## config.mk

```make
export PLATFORM = ihp-sg13g2
export DESIGN_NAME = adc_moving_average_flat
export DESIGN_NICKNAME = d
export VERILOG_FILES = /design/src/rtl/adc_pkg.sv /design/src/rtl/adc_moving_average_if.sv /design/src/rtl/avg_sample_ram.sv /design/src/rtl/adc_moving_average.sv /design/src/flat_wrapper.sv
export SDC_FILE = /design/constraint.sdc
export NUM_CORES = 2
export LEC_CHECK = 0
export ABC_AREA = 0
export BUFFER_PORTS_ARGS = -buffer_cell sg13g2_buf_2
export CORE_ASPECT_RATIO = 1.1
export CORE_MARGIN = 20
export CORE_UTILIZATION = 40
export DETAILED_ROUTE_END_ITERATION = 10
export PLACE_DENSITY = 0.61
export REMOVE_ABC_BUFFERS = 1
export SLEW_MARGIN = 15
export SYNTH_ARGS = -nofsm -noshare
export SYNTH_HDL_FRONTEND = slang
export SYNTH_SLANG_ARGS = --single-unit
```

## constraint.sdc

```tcl
create_clock -name clk -period 3.04 [get_ports clk]
set_input_delay 0.608 -clock clk [delete_from_list [all_inputs] [get_ports clk]]
set_output_delay 0.608 -clock clk [all_outputs]
set_load 0.01 [all_outputs]
```

## src/rtl/adc_pkg.sv

```systemverilog
// Shared ADC definitions: sample width, sample type and accumulator sizing.
package adc_pkg;
    localparam int ADC_WIDTH = 12;

    typedef logic [ADC_WIDTH-1:0] adc_sample_t;

    function automatic int sum_width(input int w, input int l2d);
        return w + l2d;
    endfunction
endpackage

```

## src/rtl/adc_moving_average_if.sv

```systemverilog
// Sample-in / average-out stream bundle of the moving-average filter.
interface adc_moving_average_if
    import adc_pkg::*;
#(
    parameter int WIDTH = ADC_WIDTH
);
    // Strobe-only streams with no back-pressure: sample_valid qualifies
    // sample_in for exactly the cycle it is high, and avg_valid likewise
    // qualifies avg_out; a consumer must take the data in that cycle.
    logic             sample_valid;
    logic [WIDTH-1:0] sample_in;
    logic             avg_valid;
    logic [WIDTH-1:0] avg_out;
    logic             primed;

    modport master (
        output sample_valid,
        output sample_in,
        input  avg_valid,
        input  avg_out,
        input  primed
    );

    modport slave (
        input  sample_valid,
        input  sample_in,
        output avg_valid,
        output avg_out,
        output primed
    );
endinterface

```

## src/rtl/avg_sample_ram.sv

```systemverilog
// Single-clock window store: one write port and one registered read port that
// returns the previous contents when reading and writing the same address.
module avg_sample_ram #(
    parameter int WIDTH  = 12,
    parameter int ADDR_W = 8
) (
    input  logic              clk,
    input  logic              wr_en,
    input  logic              rd_en,
    input  logic [ADDR_W-1:0] addr,
    input  logic [WIDTH-1:0]  wr_data,
    output logic [WIDTH-1:0]  rd_data
);
    logic [WIDTH-1:0] mem_q [0:(1<<ADDR_W)-1];
    logic [WIDTH-1:0] rd_data_q;

    // No reset, so the array maps onto block RAM; both non-blocking
    // assignments see the pre-edge contents, giving old-data behaviour.
    always_ff @(posedge clk) begin
        if (wr_en) begin
            mem_q[addr] <= wr_data;
        end
        if (rd_en) begin
            rd_data_q <= mem_q[addr];
        end
    end

    assign rd_data = rd_data_q;
endmodule

```

## src/rtl/adc_moving_average.sv

```systemverilog
// Boxcar filter over the last 2**LOG2_DEPTH ADC samples: a running sum is
// updated with (new - evicted) and its upper bits form the truncated mean.
module adc_moving_average
    import adc_pkg::*;
#(
    parameter int WIDTH      = ADC_WIDTH,
    parameter int LOG2_DEPTH = 8
) (
    input  logic                 clk,
    input  logic                 reset_n,
    adc_moving_average_if.slave  bus
);
    localparam int DEPTH = 1 << LOG2_DEPTH;
    localparam int SUM_W = sum_width(WIDTH, LOG2_DEPTH);

    typedef logic [LOG2_DEPTH-1:0] ptr_t;
    typedef logic [LOG2_DEPTH:0]   cnt_t;
    typedef logic [SUM_W-1:0]      sum_t;
    typedef logic [WIDTH-1:0]      smp_t;

    localparam cnt_t DEPTH_CNT = cnt_t'(DEPTH);

    ptr_t wr_ptr_q,    wr_ptr_d;
    cnt_t fill_cnt_q,  fill_cnt_d;
    smp_t new_q,       new_d;
    logic v1_q,        v1_d;
    logic evict1_q,    evict1_d;
    logic full1_q,     full1_d;
    sum_t sum_q,       sum_d;
    logic v2_q,        v2_d;
    logic full2_q,     full2_d;
    smp_t avg_out_q,   avg_out_d;
    logic avg_valid_q, avg_valid_d;
    logic primed_q,    primed_d;
    smp_t old_data;
    smp_t sub_term;

    avg_sample_ram #(
        .WIDTH  (WIDTH),
        .ADDR_W (LOG2_DEPTH)
    ) u_ram (
        .clk     (clk),
        .wr_en   (bus.sample_valid),
        .rd_en   (bus.sample_valid),
        .addr    (wr_ptr_q),
        .wr_data (bus.sample_in),
        .rd_data (old_data)
    );

    always_comb begin
        wr_ptr_d    = wr_ptr_q;
        fill_cnt_d  = fill_cnt_q;
        new_d       = new_q;
        v1_d        = bus.sample_valid;
        evict1_d    = evict1_q;
        full1_d     = full1_q;
        sum_d       = sum_q;
        v2_d        = v1_q;
        full2_d     = full2_q;
        avg_out_d   = avg_out_q;
        avg_valid_d = v2_q;
        primed_d    = primed_q;

        // S1: the RAM slot at wr_ptr holds a real sample only once the window
        // has filled; before that it is stale and must not be subtracted.
        if (bus.sample_valid) begin
            wr_ptr_d = wr_ptr_q + ptr_t'(1);
            if (fill_cnt_q != DEPTH_CNT) begin
                fill_cnt_d = fill_cnt_q + cnt_t'(1);
            end
            new_d    = bus.sample_in;
            evict1_d = (fill_cnt_q == DEPTH_CNT);
            full1_d  = (fill_cnt_q >= DEPTH_CNT - cnt_t'(1));
        end

        sub_term = evict1_q ? old_data : '0;
        if (v1_q) begin
            sum_d   = sum_q + sum_t'(new_q) - sum_t'(sub_term);
            full2_d = full1_q;
        end

        if (v2_q) begin
            avg_out_d = sum_q[SUM_W-1:LOG2_DEPTH];
            primed_d  = primed_q | full2_q;
        end
    end

    always_ff @(posedge clk or negedge reset_n) begin
        if (!reset_n) begin
            wr_ptr_q    <= '0;
            fill_cnt_q  <= '0;
            new_q       <= '0;
            v1_q        <= 1'b0;
            evict1_q    <= 1'b0;
            full1_q     <= 1'b0;
            sum_q       <= '0;
            v2_q        <= 1'b0;
            full2_q     <= 1'b0;
            avg_out_q   <= '0;
            avg_valid_q <= 1'b0;
            primed_q    <= 1'b0;
        end else begin
            wr_ptr_q    <= wr_ptr_d;
            fill_cnt_q  <= fill_cnt_d;
            new_q       <= new_d;
            v1_q        <= v1_d;
            evict1_q    <= evict1_d;
            full1_q     <= full1_d;
            sum_q       <= sum_d;
            v2_q        <= v2_d;
            full2_q     <= full2_d;
            avg_out_q   <= avg_out_d;
            avg_valid_q <= avg_valid_d;
            primed_q    <= primed_d;
        end
    end

    assign bus.avg_out   = avg_out_q;
    assign bus.avg_valid = avg_valid_q;
    assign bus.primed    = primed_q;
endmodule

```

## src/flat_wrapper.sv

```systemverilog
// flat-port wrapper written by rule: the top's interface ports become plain ports
module adc_moving_average_flat import adc_pkg::*;
#(
    parameter int WIDTH      = ADC_WIDTH,
    parameter int LOG2_DEPTH = 8
)
  (clk, reset_n, bus_sample_valid, bus_sample_in, bus_avg_valid, bus_avg_out, bus_primed);
  adc_moving_average_if #(.WIDTH(WIDTH)) bus_i ();
  input  logic clk;
  input  logic reset_n;
  input wire logic [$bits(bus_i.sample_valid)-1:0] bus_sample_valid;
  input wire logic [$bits(bus_i.sample_in)-1:0] bus_sample_in;
  output wire logic [$bits(bus_i.avg_valid)-1:0] bus_avg_valid;
  output wire logic [$bits(bus_i.avg_out)-1:0] bus_avg_out;
  output wire logic [$bits(bus_i.primed)-1:0] bus_primed;
  assign bus_i.sample_valid = bus_sample_valid;
  assign bus_i.sample_in = bus_sample_in;
  assign bus_avg_valid = bus_i.avg_valid;
  assign bus_avg_out = bus_i.avg_out;
  assign bus_primed = bus_i.primed;
  adc_moving_average #(.WIDTH(WIDTH), .LOG2_DEPTH(LOG2_DEPTH)) u_core (.clk(clk), .reset_n(reset_n), .bus(bus_i));
endmodule
```

==> out/metrics.csv <==
stage,metric,value,unit
outcome,outcome,"complete, but fails checks",
outcome,failing checks,max-fanout violations,
logic_synthesis,most frequent cell after synthesis,dfrbpq_1,
cells_and_area,share of cells above drive strength 1,0.0767,
clock_tree,post-CTS setup buffer count,0,
grt,gr usage total,0.101,
detailed_routing,Metal4 wire len,18200,µm
cells_and_area,Non-Filler Instances,13300,
power_and_ir_drop,VDD IR max,0.00798,V
sta,Final min period,2820,ps
critical_path,critical path depth,10,
job,Max-Cap Viols,0,
detailed_routing,Vias/cell,6.33,
critical_path,crit path to,u_core.u_ram.rd_data[6]$_DFFE_PP_,
min_path,Hold Crit Class,flop to flop,
detailed_routing,Remaining DRCs,0,
placement,IO buf count,28,
sta,Achievable Freq,354,MHz
grt,initial antenna violation count,27,
sta,Slew @ Worst Pin,868,ps
floorplan,Die Wd,814,µm
cells_and_area,Final Net Count,13200,
floorplan,die height,891,µm
cells_and_area,# fillers,34500,
logic_synthesis,synthesized area per cell,28.9,µm²
clock_tree,CTS tree,done,
logic_synthesis,most frequent cells after synthesis,"dfrbpq_1 (3152), mux2_1 (3105), mux4_1 (962), buf_1 (666), buf_2 (372)",
clock_tree,Root Driver,buf_16,
detailed_routing,First DRT Iteration DRCs,3957,
clock_tree,CTS Hold Buffers Added,0,
logic_synthesis,synthesized area,264000,µm²
clock_tree,clk sinks,3152,
floorplan,CORE AREA,655000,µm²
floorplan,I/O pin count,29,
critical_path,Crit path max-delay family,buffers and inverters,
critical_path,worst setup path start,u_core.wr_ptr_q[0]$_DFFE_PN0P_,
critical_path,Critical R2R Capture,u_core.u_ram.rd_data[6]$_DFFE_PP_,
sta,Final period util,0.928,
floorplan,row count,224,
sta,post-route setup TNS,0,ps
sta,max-fanout violation count,6,
power_and_ir_drop,Tot Pwr,131,mW
min_path,worst hold start,u_core.bus.primed$_DFFE_PN0P_,
critical_path,Worst EP required,3440,ps
detailed_routing,first-pass iteration count of the detailed router,5,
clock_tree,H-tree depth,6,
detailed_routing,wire per inst,44.2,µm
grt,largest net degree at the start of global routing,17,
placement,GP Congestion,0.491,
critical_path,CP Launch Type,flop,
critical_path,R2R depth,10,
logic_synthesis,top cell type's share of synthesized area,0.586,
logic_synthesis,ys flop type,dfrbpq_1,
sta,final slew viol count,0,
critical_path,Max stage delay on crit path,360,ps
grt,first-pass GRT wire length,828000,µm
floorplan,# Taps,0,
logic_synthesis,cell taking the most area after synthesis,dfrbpq_1,
clock_tree,clk slew on worst S/H paths,30,ps
clock_tree,Worst-Skew Late Latency,520,ps
logic_synthesis,Area contributors post-synth,"dfrbpq_1 (59%), mux2_1 (21%), mux4_1 (14%)",
critical_path,"Data arrival, critical path",3220,ps
critical_path,Reg2Reg Setup Slack,220,ps
critical_path,reg2reg start,u_core.wr_ptr_q[0]$_DFFE_PN0P_,
sta,final setup vio count,0,
detailed_routing,total wire length,586000,µm
floorplan,die area,726000,µm²
grt,total gr overflow,0,
cells_and_area,"Area growth, synth to finish",19.6,%
logic_synthesis,Yosys Warn Count,1,
sta,Rel. slew slack,0.654,
logic_synthesis,Synth cell types,40,
critical_path,Setup CP Type,flop to flop,
sta,RSZ-0062 raised after global routing,false,
placement,# placed instances,12700,
critical_path,slowest CP cell,nand4_1,
critical_path,crit end category,flop,
critical_path,CP Cell Sequence,buf_8 > buf_4 > buf_1 > buf_1 > mux4_1 > mux4_1 > a22oi_1 > nand4_1 > o21ai_1 > o21ai_1,
detailed_routing,DRT Metal2 WL,307000,µm
logic_synthesis,synthesized netlist cell count,9109,
placement,DPL Wire Length,451000,µm
detailed_routing,Vias,84000,
logic_synthesis,sequential share of the synthesized area,0.586,
critical_path,Buf/Inv on CP,4,
logic_synthesis,register bit total from synthesis,3152,
grt,vias in the first global route,91900,
detailed_routing,length of routed Metal3 wiring,259000,µm
clock_tree,Num CTS Buffers,463,
sta,Fin Clk Skew,18.4,ps
clock_tree,clk buf depth,4,
power_and_ir_drop,P_leak,23400,nW
critical_path,Critical Path Fanout Max,8,
floorplan,Initial Util,0.402,
sta,Final Hold Fails,0,
detailed_routing,Routed Antenna Nets,0,
power_and_ir_drop,power per cell area,415,nW/µm²
[cell usage in the layout, fill, tap and decap left out, types with 2 or more instances in the layout]
master,Yosys,layout
dfrbpq_1,3152,3150
mux2_1,3105,3105
tiehi,1,3084
buf_1,666,1128
mux4_1,962,962
buf_16,3,521
buf_2,372,288
nor2_1,279,278
nand2_1,104,104
buf_4,9,96
a22oi_1,94,94
buf_8,5,89
xnor2_1,53,53
nand3_1,44,44
o21ai_1,41,41
a21oi_1,30,29
nand4_1,28,28
inv_1,23,23
and2_1,21,21
nand2b_1,19,19
or2_1,15,15
antennanp,0,13
xor2_1,13,13
nor2b_1,12,12
nor3_1,12,12
a21o_1,7,7
and3_1,5,5
nor4_1,4,4
nand2_2,4,4
a221oi_1,4,4
or3_1,4,4
nor3_2,4,4
nor4_2,3,3
a21oi_2,2,3
and4_2,2,3
nor2_2,1,2
dfrbpq_2,0,2
[metrics by stage]
stage / hold WS [ps] / utilization / worst slack (ps) / instance area (µm²)
final: 279 / 0.481 / 219 / 315000
after floorplan: 260 / - / -23010 / 277000
after detailed placement: 276 / 0.445 / -221 / 292000
after CTS: 153 / 0.481 / 19.8 / 315000
after global placement: 274 / 0.445 / -230 / 292000
after global routing: 121 / 0.481 / 4.32 / 315000
[report_power, final]
| group | internal (mW) | switching [mW] | total (mW) |
|---|---|---|---|
| logic | 17.9 | 11.4 | 29.3 |
| clock network | 24.6 | 12.8 | 37.5 |
| registers | 62.4 | 1.76 | 64.1 |
| total | 105 | 26.0 | 131 |
[flip-flops by register name (all words and copies together), names as in the netlist]
signal and flops:
u_core.wr_ptr_q 8, u_core.fill_cnt_q 9, u_core.sum_q 20, u_core.full1_q 1
u_core.evict1_q 1, u_core.new_q 12, u_core.bus.primed 1, u_core.avg_valid_d 1
u_core.v1_q 1, u_core.bus.avg_out 12, u_core.bus.avg_valid 1, u_core.full2_q 1
u_core.u_ram.rd_data 12, u_core.u_ram.mem_q 3072
[area by class of cell]
cell class	instances	area, µm²	area share
Antenna cell	13	70.8	0.000224
Clock buffer	517	23500	0.0744
Sequential cell	3152	154000	0.490
Timing Repair Buffer	1605	14500	0.0459
Inverter	23	125	0.000397
Multi-Input combinational cell	4878	100000	0.319
Tie cell	3084	22400	0.0710
[worst min path at each step]
stage                                                   to  slack [ps]  cells after the start
final                        u_core.bus.primed$_DFFE_PN0P_         280                      1
after global routing           u_core.new_q[8]$_DFFE_PN0P_         120                      1
after CTS                      u_core.new_q[6]$_DFFE_PN0P_         150                      1
after detailed placement     u_core.bus.primed$_DFFE_PN0P_         280                      1
after global placement       u_core.bus.primed$_DFFE_PN0P_         270                      1
after floorplan           u_core.fill_cnt_q[7]$_DFFE_PN0P_         260                      1
[logic make-up after synthesis]
| family | count (synthesis) | share of synthesized area |
|---|---|---|
| muxes | 4067 | 0.353 |
| DFF | 3152 | 0.586 |
| buffers and inverters | 1078 | 0.0331 |
| and+or+nand+nor | 567 | 0.0177 |
| AOI/OAI and AO/OA | 178 | 0.00698 |
| xor gates and xnor gates | 66 | 0.00363 |
| other | 1 | 0.0000275 |
[what timing repair did]
item                       CTS  global route
pin swaps                    1             4
setup endpoints to repair   24             4
gates resized for setup      4             2
[layer usage]
| metal | vias up | global-route usage | part of all wire |
|---|---|---|---|
| Metal4 | 79 | 0.00724 | 0.031 |
| Metal2 | 40200 | 0.239 | 0.52 |
| Metal3 | 1274 | 0.163 | 0.44 |
| Metal1 | 42500 | - | - |
| Metal5 | - | 0.000348 | 0.0027 |
Power figures use the tool's default switching activity.
